## config.mk

```make
export PLATFORM = ihp-sg13g2
export DESIGN_NAME = multi_key_filter
export DESIGN_NICKNAME = d
export VERILOG_FILES = /design/src/rtl/key_pkg.sv /design/src/rtl/key_filter_ch.sv /design/src/rtl/multi_key_filter.sv
export SDC_FILE = /design/constraint.sdc
export NUM_CORES = 1
export LEC_CHECK = 0
export ABC_AREA = 1
export BUFFER_PORTS_ARGS = -buffer_cell sg13g2_buf_2
export CORE_ASPECT_RATIO = 2
export CORE_MARGIN = 20
export CORE_UTILIZATION = 51
export CTS_CLUSTER_SIZE = 7
export DETAILED_ROUTE_END_ITERATION = 10
export HOLD_SLACK_MARGIN = 0.03
export PLACE_DENSITY_LB_ADDON = 0.15
export SYNTH_ARGS = -nofsm -noshare
export SYNTH_HDL_FRONTEND = slang
export SYNTH_SLANG_ARGS = --single-unit
export TNS_END_PERCENT = 20
```

## constraint.sdc

```tcl
create_clock -name sys_clk -period 6.7 [get_ports sys_clk]
set_clock_uncertainty 0.05 [all_clocks]
set_input_delay 0.335 -clock sys_clk [delete_from_list [all_inputs] [get_ports sys_clk]]
set_output_delay 0.335 -clock sys_clk [all_outputs]
set_load 0.01 [all_outputs]
```

## src/rtl/key_pkg.sv

```systemverilog
// Shared constants and state encoding for the multi-channel key debouncer.
// Defaults assume a 50 MHz system clock.
package key_pkg;

    localparam int unsigned CNT_MAX_DEF    = 999_999;     // 20 ms
    localparam int unsigned LONG_MAX_DEF   = 49_999_999;  // 1 s
    localparam int unsigned REPEAT_MAX_DEF = 9_999_999;   // 200 ms

    typedef logic [1:0] key_state_t;

    localparam key_state_t RELEASED  = 2'd0;
    localparam key_state_t PRESSED   = 2'd1;
    localparam key_state_t LONG_HELD = 2'd2;

endpackage

```

## src/rtl/key_filter_ch.sv

```systemverilog
// One key channel: 2-FF synchroniser, debounce counter, and a hold/repeat
// state machine that emits one-cycle press/release/long/repeat pulses.
module key_filter_ch
    import key_pkg::*;
#(
    parameter int unsigned CNT_MAX    = CNT_MAX_DEF,
    parameter int unsigned LONG_MAX   = LONG_MAX_DEF,
    parameter int unsigned REPEAT_MAX = REPEAT_MAX_DEF,
    parameter bit          REPEAT_EN  = 1'b1
) (
    input  logic clk,
    input  logic rst_n,
    input  logic key_in,
    output logic key_level,
    output logic press_flag,
    output logic release_flag,
    output logic long_flag,
    output logic repeat_flag
);

    localparam int CW = $clog2(CNT_MAX) + 1;
    localparam int HW = $clog2(LONG_MAX) + 1;
    localparam int RW = $clog2(REPEAT_MAX) + 1;

    logic [1:0]    sync_ff;
    logic          key_sync;
    logic [CW-1:0] cnt;
    logic [HW-1:0] hold;
    logic [RW-1:0] rpt;
    key_state_t    state;
    logic          accept;
    logic          releasing;
    logic          hold_done;
    logic          rpt_done;

    assign key_sync  = sync_ff[1];
    assign accept    = (key_sync != key_level) && (cnt == CW'(CNT_MAX - 1));
    assign releasing = accept && key_sync;
    assign hold_done = (state == PRESSED) && (hold == HW'(LONG_MAX - 1));
    assign rpt_done  = REPEAT_EN && (state == LONG_HELD) && (rpt == RW'(REPEAT_MAX - 1));

    always_ff @(posedge clk or negedge rst_n) begin
        if (!rst_n) begin
            sync_ff      <= 2'b11;
            key_level    <= 1'b1;
            cnt          <= '0;
            hold         <= '0;
            rpt          <= '0;
            state        <= RELEASED;
            press_flag   <= 1'b0;
            release_flag <= 1'b0;
            long_flag    <= 1'b0;
            repeat_flag  <= 1'b0;
        end else begin
            sync_ff      <= {sync_ff[0], key_in};
            press_flag   <= accept && !key_sync;
            release_flag <= releasing;
            // An accepted release on the same edge outranks long/repeat.
            long_flag    <= hold_done && !releasing;
            repeat_flag  <= rpt_done && !releasing;

            if (key_sync == key_level || accept)
                cnt <= '0;
            else
                cnt <= cnt + CW'(1);

            if (accept)
                key_level <= key_sync;

            if (releasing) begin
                state <= RELEASED;
                hold  <= '0;
                rpt   <= '0;
            end else begin
                case (state)
                    RELEASED: begin
                        hold <= '0;
                        rpt  <= '0;
                        if (accept)
                            state <= PRESSED;
                    end
                    PRESSED: begin
                        if (hold_done) begin
                            state <= LONG_HELD;
                            rpt   <= '0;
                        end else begin
                            hold <= hold + HW'(1);
                        end
                    end
                    LONG_HELD: begin
                        // hold stays put here, so it saturates instead of wrapping
                        if (rpt_done)
                            rpt <= '0;
                        else if (REPEAT_EN)
                            rpt <= rpt + RW'(1);
                    end
                    default: state <= RELEASED;
                endcase
            end
        end
    end

endmodule

```

## src/rtl/multi_key_filter.sv

```systemverilog
// N-channel key debouncer: reset synchroniser, one key_filter_ch per key,
// and an OR of all press pulses.
module multi_key_filter
    import key_pkg::*;
#(
    parameter int          KEY_NUM    = 4,
    parameter int unsigned CNT_MAX    = CNT_MAX_DEF,
    parameter int unsigned LONG_MAX   = LONG_MAX_DEF,
    parameter int unsigned REPEAT_MAX = REPEAT_MAX_DEF,
    parameter bit          REPEAT_EN  = 1'b1
) (
    input  logic               sys_clk,
    input  logic               sys_rst_n,
    input  logic [KEY_NUM-1:0] key_in,
    output logic [KEY_NUM-1:0] key_level,
    output logic [KEY_NUM-1:0] press_flag,
    output logic [KEY_NUM-1:0] release_flag,
    output logic [KEY_NUM-1:0] long_flag,
    output logic [KEY_NUM-1:0] repeat_flag,
    output logic               any_press
);

    logic [1:0] rst_ff;
    logic       rst_n;

    // Assert asynchronously, release on a clock edge.
    always_ff @(posedge sys_clk or negedge sys_rst_n) begin
        if (!sys_rst_n)
            rst_ff <= 2'b00;
        else
            rst_ff <= {rst_ff[0], 1'b1};
    end

    assign rst_n = rst_ff[1];

    for (genvar i = 0; i < KEY_NUM; i++) begin : g_ch
        key_filter_ch #(
            .CNT_MAX   (CNT_MAX),
            .LONG_MAX  (LONG_MAX),
            .REPEAT_MAX(REPEAT_MAX),
            .REPEAT_EN (REPEAT_EN)
        ) u_ch (
            .clk         (sys_clk),
            .rst_n       (rst_n),
            .key_in      (key_in[i]),
            .key_level   (key_level[i]),
            .press_flag  (press_flag[i]),
            .release_flag(release_flag[i]),
            .long_flag   (long_flag[i]),
            .repeat_flag (repeat_flag[i])
        );
    end

    assign any_press = |press_flag;

endmodule

```

Word-level counts from Yosys, hierarchy flattened
Cells that the tools add are included.
{ "classes": {"add_sub_neg": 12, "mul": 0, "n_div": 0, "order_cmp": 0, "n_eq_ne": 44, "shift": 0, "n_mux": 48, "n_bitwise": 0, "n_reduce_logical": 65} }
{ "ops": {"columns": ["cell", "n"], "rows": [
  ["$mux 25", 12],
  ["$pmux 25 s3", 4],
  ["$mux 27", 8],
  ["$pmux 27 s2", 4],
  ["$add 27x1->27 const B", 4],
  ["$eq 27x26->1 const B", 4],
  ["$add 25x1->25 const B", 4],
  ["$eq 25x24->1 const B", 4],
  ["$add 21x1->21 const B", 4],
  ["$eq 21x20->1 const B", 4],
  ["$mux 21", 4],
  ["$logic_and 1x1->1", 28],
  ["$mux 2", 12],
  ["$ne 3x1->1 const B", 8],
  ["$pmux 2 s3", 4],
  ["$reduce_and 2->1", 8],
  ["$reduce_bool 4->1", 4],
  ["$ne 3x2->1 const B", 4],
  ["$reduce_and 3->1", 4],
  ["$reduce_bool 3->1", 4],
  ["$eq 2x1->1 const B", 4],
  ["$eq 2x2->1 const B", 4],
  ["$logic_not 1->1", 8],
  ["$logic_not 2->1", 4],
  ["other kinds (5)", 17]
]} }
{ "totals": {"ff_bits": 330, "latchBits": 0, "ram_bits": 0, "romBits": 0, "input_bits": 6, "out_inout_bits": 21, "n_memories": 0} }

Logic depth before layout (Yosys ltp)
Gate-level depths: netlist of run 1.
{ "logic_depth": {"word_depth": 5, "depth_mapped": 21, "depth_no_buf": 20} }

Cells and area by module
A second synthesis of run 1 with hierarchy kept.
{ "hier_totals": {"cells_unflattened": 2038, "area_unflattened_um2": 30205.7} }
{ "modules_own_cells": {"columns": ["mod", "instances", "cells_each", "area_each_um2", "seq_area_each_um2"], "rows": [
  ["key_filter_ch", 4, 508, 7516.9, 4017.1],
  ["multi_key_filter", 1, 6, 137.9, 98.0]
]} }

Worst setup path after synthesis of run 1
OpenSTA, ideal clock, no wires.
{ "synth_path": {"path_type": "flip-flop to flip-flop", "start": "reg g_ch[3].u_ch.cnt[0]", "end": "reg g_ch[3].u_ch.cnt[19]", "setup_time_ns": 0.118, "t_arrival_ns": 1.672, "required_ns": 6.532, "slack_ns": 4.860, "stages_incl_launch_ff": 22, "path_buffers": 3, "period_less_slack_ns": 1.840, "path_cell_list": "dfrbpq_1 buf_8 nand2_1 inv_2 nand2_1 nor2_2 nand2_2 inv_4 and3_1 buf_1 nand2_1 nor2b_2 nand2_2 nor3_2 nand2_2 nor2b_2 nand2_1 nor2b_1 buf_4 nand2b_1 nand2_1 and3_1"} }
{ "synth_between": {"elab_chain_len": 4} }
{ "synth_lines": {"columns": ["item", "line_no", "text"], "rows": [
  ["start, declared", "key_filter_ch.sv:27", "logic [CW-1:0] cnt;"],
  ["start signal, assigned", "key_filter_ch.sv:65", "cnt <= cnt + CW'(1);"],
  ["branches (longest 3 deep; another with $add 21x1->21)", null, null],
  ["$mux 21 (*)", "key_filter_ch.sv:62", "if (key_sync == key_level || accept)"]
]} }
Every way passes the cells marked *.
A chain may end at the register's enable or synchronous reset.

Worst setup path in the final report of run 1
{ "layout_path": {"start": "reg g_ch[1].u_ch.cnt[3]", "end": "reg g_ch[1].u_ch.hold[14]"} }
{ "layout_between": {"elab_chain_len": 5} }
{ "layout_lines": {"columns": ["item", "line_no", "text"], "rows": [
  ["start, declared", "key_filter_ch.sv:27", null],
  ["start signal, assigned", "key_filter_ch.sv:65", null],
  ["$eq 21x20->1 (*)", "key_filter_ch.sv:37", "assign accept = (key_sync != key_level) && (cnt == CW'(CNT_MAX - 1));"],
  ["$logic_and 1x1->1 (*)", "key_filter_ch.sv:37", null],
  ["$logic_and 1x1->1 (*)", "key_filter_ch.sv:38", "assign releasing = accept && key_sync;"],
  ["$ne 3x2->1 (no source line) / $reduce_bool 3->1 (equally long branches)", null, null],
  ["$reduce_and 2->1 (no source line)", null, null],
  ["end signal, assigned", "key_filter_ch.sv:87", "hold <= hold + HW'(1);"],
  ["end, declared", "key_filter_ch.sv:28", "logic [HW-1:0] hold;"]
]} }
Mark *: on every way between the ends. The rest lies on a longest branch, timed or not.

==> key figures, run 1 <==
Run status
  – Status: finished, final reports clean

Cells and area
  – ANT cells: 0
  – Fill count: between 3000 and 4000
  – Layout area overhead: 8.494%
  – Non-Filler Instances: roughly 2200
  – Nets: 2160
  – Share of cells above drive strength 1: 0.08310

Power
  – P_int: 3.942 mW
  – Sequential power share: 0.585
  – Peak VDD IR: approximately 0.0018 V
  – Combinational Power Share: 0.010
  – Clock power frac: 0.405
  – P_leak: 1745 nW
  – NetSw: 0.6397 mW
  – Pwr dens: 138.1 nW/um^2
  – Power Total: 4.583 mW
  – Sw Ratio: 0.1396

Timing
  – Post-Route Hold Slack: 0.1187 ns
  – Worst-margin pin slew: 0.3949 ns
  – Final hold viol count: 0
  – Max-fanout violation count: 0
  – Setup TNS: 0 ns
  – Fin. max-slew vios: 0
  – Post-route minimum period: approximately 2.5 ns
  – # setup viols final: 0
  – FMAX: 402.8 MHz
  – Fin crit share: 0.3706
  – Worst rel slew slack: 0.8425
  – RSZ-0062 raised after global routing: false

Detailed routing
  – Final wirelength: roughly 50000 um
  – DRT iter0 DRCs: 787
  – # DRC: 0
  – Via-to-Cell Ratio: around 6.3
  – Wire length per cell: 23.28 um
  – 1st-pass router iterations: 4
  – Via count: 13557
  – Remaining antenna violation count after routing: 0

Yosys
  – Syn Area/Cell: 14.65 um^2
  – Main synth FF type: dfrbpq_1
  – Syn nets: roughly 2100
  – Cell count after synthesis: 2088
  – Unique masters post-synth: 34
  – Yosys reg bits: between 300 and 400
  – Synth warn: 1
  – Synthesized area: 30590 um^2
  – Sequential share of the synthesized area: 0.5285

GRT
  – GR Util All Layers: 0.08201
  – GRT overflow: 0
  – First-pass GRT wire length: 81860 um
  – Vias in the first global route: between 10000 and 15000
  – Initial antenna violation count: 0
  – Pin count of the biggest net entering global routing: 9

Clocking
  – Hold buffer count at CTS: 0
  – Max H-tree Level: 3
  – Post-CTS Resized: 0
  – TritonCTS Buffers: 57
  – Clk slew on worst S/H paths: 0.02 ns
  – Post-CTS setup buffer count: 0
  – Root buf cell: buf_16
  – Clock buffer depth: 3
  – CTS tree: done
  – Clock latency on the worst-skew pair: 0.27 ns
  – Clock sinks: 330

Floorplan
  – I/O pins: 27
  – Die area: 82360 um^2
  – Core area: a little under 60000 um^2
  – Starting density of the core: 0.5203
  – Die width: 213.2 um
  – Tap Cells: 0
  – Die Height: 386.3 um
  – Core Rows: 90

Critical path
  – Critical Path Fanout Max: 8
  – CP arrival: 2.58 ns
  – Crit-path most repeated cell: nor2_1
  – WP data required: about 6.8 ns
  – Crit-path cells: nand2_1 -> or2_1 -> nor4_1 -> nand3_1 -> nor2_1 -> nor2_1 -> nor2_2 -> inv_1 -> nor2_1 -> buf_1 -> buf_1 -> nor3_1
  – Critical path's largest stage delay: about 0.31 ns
  – Crit path kind: reg -> reg
  – Cell type of the slowest stage on the worst timing path: nor2_1
  – CP Capture Type: register
  – Critical Path Source Type: register

Place
  – # port buffers: 26
  – DPL Wire Length: approximately 39000 um
  – Placed insts: 2095
  – GPL Wtd Cong: 0.4753

Min path
  – Worst hold path class: in -> reg

Flow run
  – MaxCap Viol Count: 0
[power groups by stage]
stage                     clock [mW]  sequential, mW  combinational [mW]
after floorplan                    0            2.76              0.0130
after global placement             0            2.70              0.0456
after detailed placement           0            2.70              0.0466
after CTS                       1.88            2.68              0.0468
after global routing            1.96            2.68              0.0514
final                           1.86            2.68              0.0453
[cells in the mapped netlist (11+ instances only)]
| library cell | count | area, um^2 |
|---|---|---|
| nor4_1 | 52 | 566.1 |
| and2_1 | 16 | 145.2 |
| nand2_1 | 216 | 1568 |
| nor2_1 | 335 | 2431 |
| nand4_1 | 59 | 642.3 |
| buf_1 | 80 | 580.6 |
| buf_2 | 11 | 99.79 |
| inv_1 | 346 | 1883 |
| nand2b_1 | 12 | 108.9 |
| nor2b_1 | 27 | 244.9 |
| nor2b_2 | 11 | 139.7 |
| o21ai_1 | 76 | 689.5 |
| nor3_2 | 18 | 293.9 |
| a21oi_1 | 65 | 589.7 |
| nand2_2 | 24 | 261.3 |
| a221oi_1 | 19 | 275.8 |
| dfrbpq_1 | 330 | 16170 |
| nand3_1 | 67 | 607.8 |
| nor2_2 | 28 | 304.8 |
| nor3_1 | 232 | 2105 |
[area by class of cell]
| type | instances | area [um^2] | share of cell area |
|---|---|---|---|
| tie cells | 1 | 7.258 | 0.0002187 |
| inverters | 355 | 1960 | 0.05905 |
| repair buffers | 109 | 838.3 | 0.02526 |
| multi-input cells | 1300 | 11580 | 0.3489 |
| clock inverters | 1 | 5.443 | 0.0001640 |
| clock buffers | 58 | 2631 | 0.07927 |
| flip-flops and latches | 330 | 16170 | 0.4871 |
[layer usage]
metal	track usage	wire [um]	vias to the layer above
Metal4	0.0008023	1880	0
Metal5	0	0	-
Metal2	0.2458	31050	6096
Metal3	0.09805	17210	300
Metal1	-	-	7161
[through the flow]
step | worst slack [ns] | area, um^2 | utilization
5_1_grt | 3.946 | 33190 | 0.5645
3_3_place_gp | 4.286 | 30550 | 0.5197
3_5_place_dp | 4.167 | 30550 | 0.5197
4_1_cts | 4.171 | 33190 | 0.5645
6_report | 4.217 | 33190 | 0.5645
2_1_floorplan | 0.7732 | 30590 | -
[placed cells by master (no fill, tap or decap), types with 3 or more instances in the layout]
master	synthesis	layout
nor3_2	18	18
o21ai_1	76	76
and2_1	16	16
and3_1	10	10
nor2b_1	27	27
or2_1	3	3
inv_4	3	3
nand2_2	24	24
buf_2	11	26
xnor2_1	6	6
nand4_1	59	59
a221oi_1	19	19
nor2_1	335	335
inv_2	6	6
nor4_2	5	5
nand2_1	216	216
a21o_1	3	3
a21oi_1	65	65
nor3_1	232	232
nor2_2	28	28
xor2_1	6	6
buf_1	80	83
buf_16	0	58
nand3b_1	8	8
nand2b_1	12	12
nand3_1	67	67
nor2b_2	11	11
dfrbpq_1	330	330
inv_1	346	347
nor4_1	52	52
[worst max-delay path, delay by kind of cell, from the launching register on]
family        cells  cell delay, ns
flops             1            0.19
buf+inv           3            0.55
simple gates      9            1.55
[registers in the layout, summed over array words and instances, names as in the netlist, 4 cells and up]
| register | count |
|---|---|
| g_ch.u_ch.cnt | 84 |
| g_ch.u_ch.hold | 108 |
| g_ch.u_ch.key_level | 4 |
| g_ch.u_ch.long_flag | 4 |
| g_ch.u_ch.press_flag | 4 |
| g_ch.u_ch.release_flag | 4 |
| g_ch.u_ch.repeat_flag | 4 |
| g_ch.u_ch.rpt | 100 |
| g_ch.u_ch.state | 8 |
| g_ch.u_ch.sync_ff | 8 |
[worst paths after layout]
path / end / cells past startpoint / from / slack (ns)
setup / recovery: g_ch[1].u_ch.hold[14] / 12 / g_ch[1].u_ch.cnt[3] / 4.22
hold / removal: g_ch[2].u_ch.sync_ff[0] / 2 / key_in[2] / 0.12
setup reg to reg: g_ch[1].u_ch.hold[14] / 12 / g_ch[1].u_ch.cnt[3] / 4.22
hold reg to reg: rst_ff[1] / 0 / rst_ff[0] / 0.14
max in group asynchronous: g_ch[2].u_ch.cnt[0] / 6 / rst_ff[1] / 4.62
min in group asynchronous: rst_ff[1] / 1 / sys_rst_n / 0.18
[cell families after synthesis]
group / count (synthesis) / share of synthesized area
buffers and inverters: 457 / 0.09271
flip-flops: 330 / 0.5285
AND/OR/NAND/NOR: 1125 / 0.3208
other: 1 / 0.0002373
XOR/XNOR: 12 / 0.005694
AO/OA/AOI/OAI: 163 / 0.05208
Power figures use the tool's default switching activity.
==> inputs of run 2 (changes only) <==
- ABC_AREA: 1 -> 0
- clock period: 6.7 -> 2.21 ns (I/O delays scaled with it)
==> key figures, run 2 <==
Run status
  – Status: finished, final reports clean

Cells and area
  – Max reg flops: roughly 110
  – Commonest non-fill, non-tap cell in the layout: dfrbpq_1
  – Nets: 2147
  – ANT cells: 0
  – Most flops, register: g_ch.u_ch.hold
  – Commonest cells after routing, fill and taps aside: dfrbpq_1, nor2_1, buf_1
  – Largest regs: g_ch.u_ch.hold (108), g_ch.u_ch.rpt (100), g_ch.u_ch.cnt (84)
  – Share of cells above drive strength 1: 0.05592
  – Layout area overhead: 2.828%

Floorplan
  – Die area: 92230 um^2
  – Tap Cells: 0
  – Core Rows: 97
  – Starting density of the core: 0.5151
  – I/O pins: 27
  – Core area: just under 70000 um^2
  – Die width: 225.0 um
  – Die Height: 410.0 um

Critical path
  – CP Capture Type: register
  – Critical Path Source Type: register
  – CP arrival: 2.04 ns
  – FF-to-FF Start: g_ch[3].u_ch.hold[4]
  – Reg2Reg Depth: 8
  – Crit path from: g_ch[3].u_ch.hold[4]
  – Critical Path Fanout Max: 8
  – WP data required: 2.31 ns
  – Crit path kind: reg -> reg

Yosys
  – Syn nets: approximately 2200
  – Syn Area/Cell: 15.64 um^2
  – Most common cell in the synthesized netlist: dfrbpq_1
  – Sequential share of the synthesized area: 0.4632
  – Cell count after synthesis: 2232
  – Synthesized area: 34900 um^2
  – Synth warn: 1
  – Post-synth top area share: 0.4632
  – Top cells by count, synth: dfrbpq_1, nor2_1, buf_1
  – Yosys reg bits: between 300 and 400
  – Top cell type by total area after synthesis: dfrbpq_1
  – Area contributors post-synth: dfrbpq_1, nor2_1, buf_1
  – Main synth FF type: dfrbpq_1
  – Unique masters post-synth: 37

Clocking
  – Root buf cell: buf_16
  – CTS tree: done
  – Clk slew on worst S/H paths: 0.02 ns
  – Clock buffer depth: 3
  – Clock sinks: 330
  – Max H-tree Level: 3
  – Clock latency on the worst-skew pair: 0.28 ns
  – Post-CTS Resized: 0
  – TritonCTS Buffers: 57

Timing
  – FMAX: 516.1 MHz
  – Worst-margin pin slew: 0.4906 ns
  – # setup viols final: 0
  – Fin. max-slew vios: 0
  – Post-Route Hold Slack: between 0.1 and 0.15 ns
  – Max-fanout violation count: 0
  – Post-route minimum period: between 1.5 and 2 ns
  – Final hold viol count: 0
  – Worst rel slew slack: 0.8043
  – RSZ-0062 raised after global routing: false
  – Fin crit share: 0.8768

Place
  – GPL Wtd Cong: around 0.47
  – DPL Wire Length: 43690 um
  – # port buffers: 26

Power
  – P_leak: 2166 nW
  – Pwr dens: between 300 and 400 nW/um^2
  – Power Total: about 14 mW
  – Peak VDD IR: approximately 0.009 V

Min path
  – Hold Path Origin: g_ch[3].u_ch.sync_ff[0]
  – Worst hold path class: reg -> reg
  – Hold Crit Depth: 0

Detailed routing
  – # DRC: 0
  – Via count: 14942
  – DRT iter0 DRCs: approximately 920
  – Wire length per cell: 26.94 um
  – WL Metal2: 35100 um
  – Via-to-Cell Ratio: 6.963
  – Metal3 wire length: 20040 um
  – Remaining antenna violation count after routing: 0
  – Final wirelength: 57810 um
  – Length of routed Metal4 wiring: 2671 um
  – 1st-pass router iterations: 4

GRT
  – First-pass GRT wire length: 93880 um
  – GR Util All Layers: 0.08326
  – Pin count of the biggest net entering global routing: 9
  – GRT overflow: 0
  – Initial antenna violation count: 0
  – Vias in the first global route: 14473

Flow run
  – MaxCap Viol Count: 0
run 2: layout make-up:
class,count,area (um^2)
Inverter,92,506.2
Clock inverter,1,5.443
Fill cell,3751,31870
Clock buffer,63,2667
Sequential cell,330,16170
Multi-Input combinational cell,1465,15010
Tie cell,1,7.258
Timing Repair Buffer,194,1520
run 2: final timing paths:
| kind | endpoint | slack, ns |
|---|---|---|
| worst max-delay path | g_ch[3].u_ch.rpt[13] | 0.27 |
| min in group asynchronous | rst_ff[0] | 0.33 |
| worst min register to register | g_ch[3].u_ch.sync_ff[1] | 0.14 |
| worst max register to register | g_ch[3].u_ch.rpt[13] | 0.27 |
| worst min-delay path | g_ch[3].u_ch.sync_ff[1] | 0.14 |
| max in group asynchronous | g_ch[1].u_ch.repeat_flag | 1.04 |
run 2: cell families (layout without fill, tap and decap cells):
logic type,after synthesis,after routing,synth area share
muxes,42,42,0.02183
xor gates and xnor gates,107,107,0.04450
other,1,1,0.0002079
buffers and inverters,436,350,0.1064
and+or+nand+nor,1001,1001,0.2751
AOI/OAI and AO/OA,315,315,0.08878
DFF,330,330,0.4632
run 2: worst max-delay path, stage by stage (launching register included):
cell	delay [ns]
dfrbpq_1	0.25
nand4_1	0.33
nor4_2	0.21
and4_1	0.23
a221oi_1	0.14
buf_1	0.18
buf_1	0.17
or3_1	0.17
a21oi_1	0.08
run 2: per-layer routing:
layer	part of all wire	vias up	GRT usage
Metal5	0.000086	-	0
Metal4	0.046	4	0.003429
Metal3	0.35	417	0.09979
Metal2	0.61	6905	0.2478
Metal1	-	7616	-
run 2: where the power goes:
part	internal [mW]	total, mW	switching [mW]
Clock	3.84	5.68	1.84
Combinational	0.0403	0.151	0.110
Sequential	8.11	8.13	0.0175
Total	12.0	14.0	1.97
run 2: metrics by stage:
step           utilization  TNS (ns)  cells  instance area [um^2]  setup WS [ns]
2_1_floorplan            -   -328.52   2232                 34900         -1.002
3_3_place_gp        0.4890         0   2077                 33130         0.3254
3_5_place_dp        0.4890         0   2077                 33130         0.2932
4_1_cts             0.5297         0   2146                 35890         0.2862
5_1_grt             0.5297         0   2146                 35890         0.1095
6_report            0.5297         0   2146                 35890         0.2723
run 2: repair_timing:
| action | 4_1_cts | 5_1_grt |
|---|---|---|
| setup buffers | 0 | 0 |
| endpoints found under the hold margin | 6 | 0 |
| hold buffers | 5 | 0 |
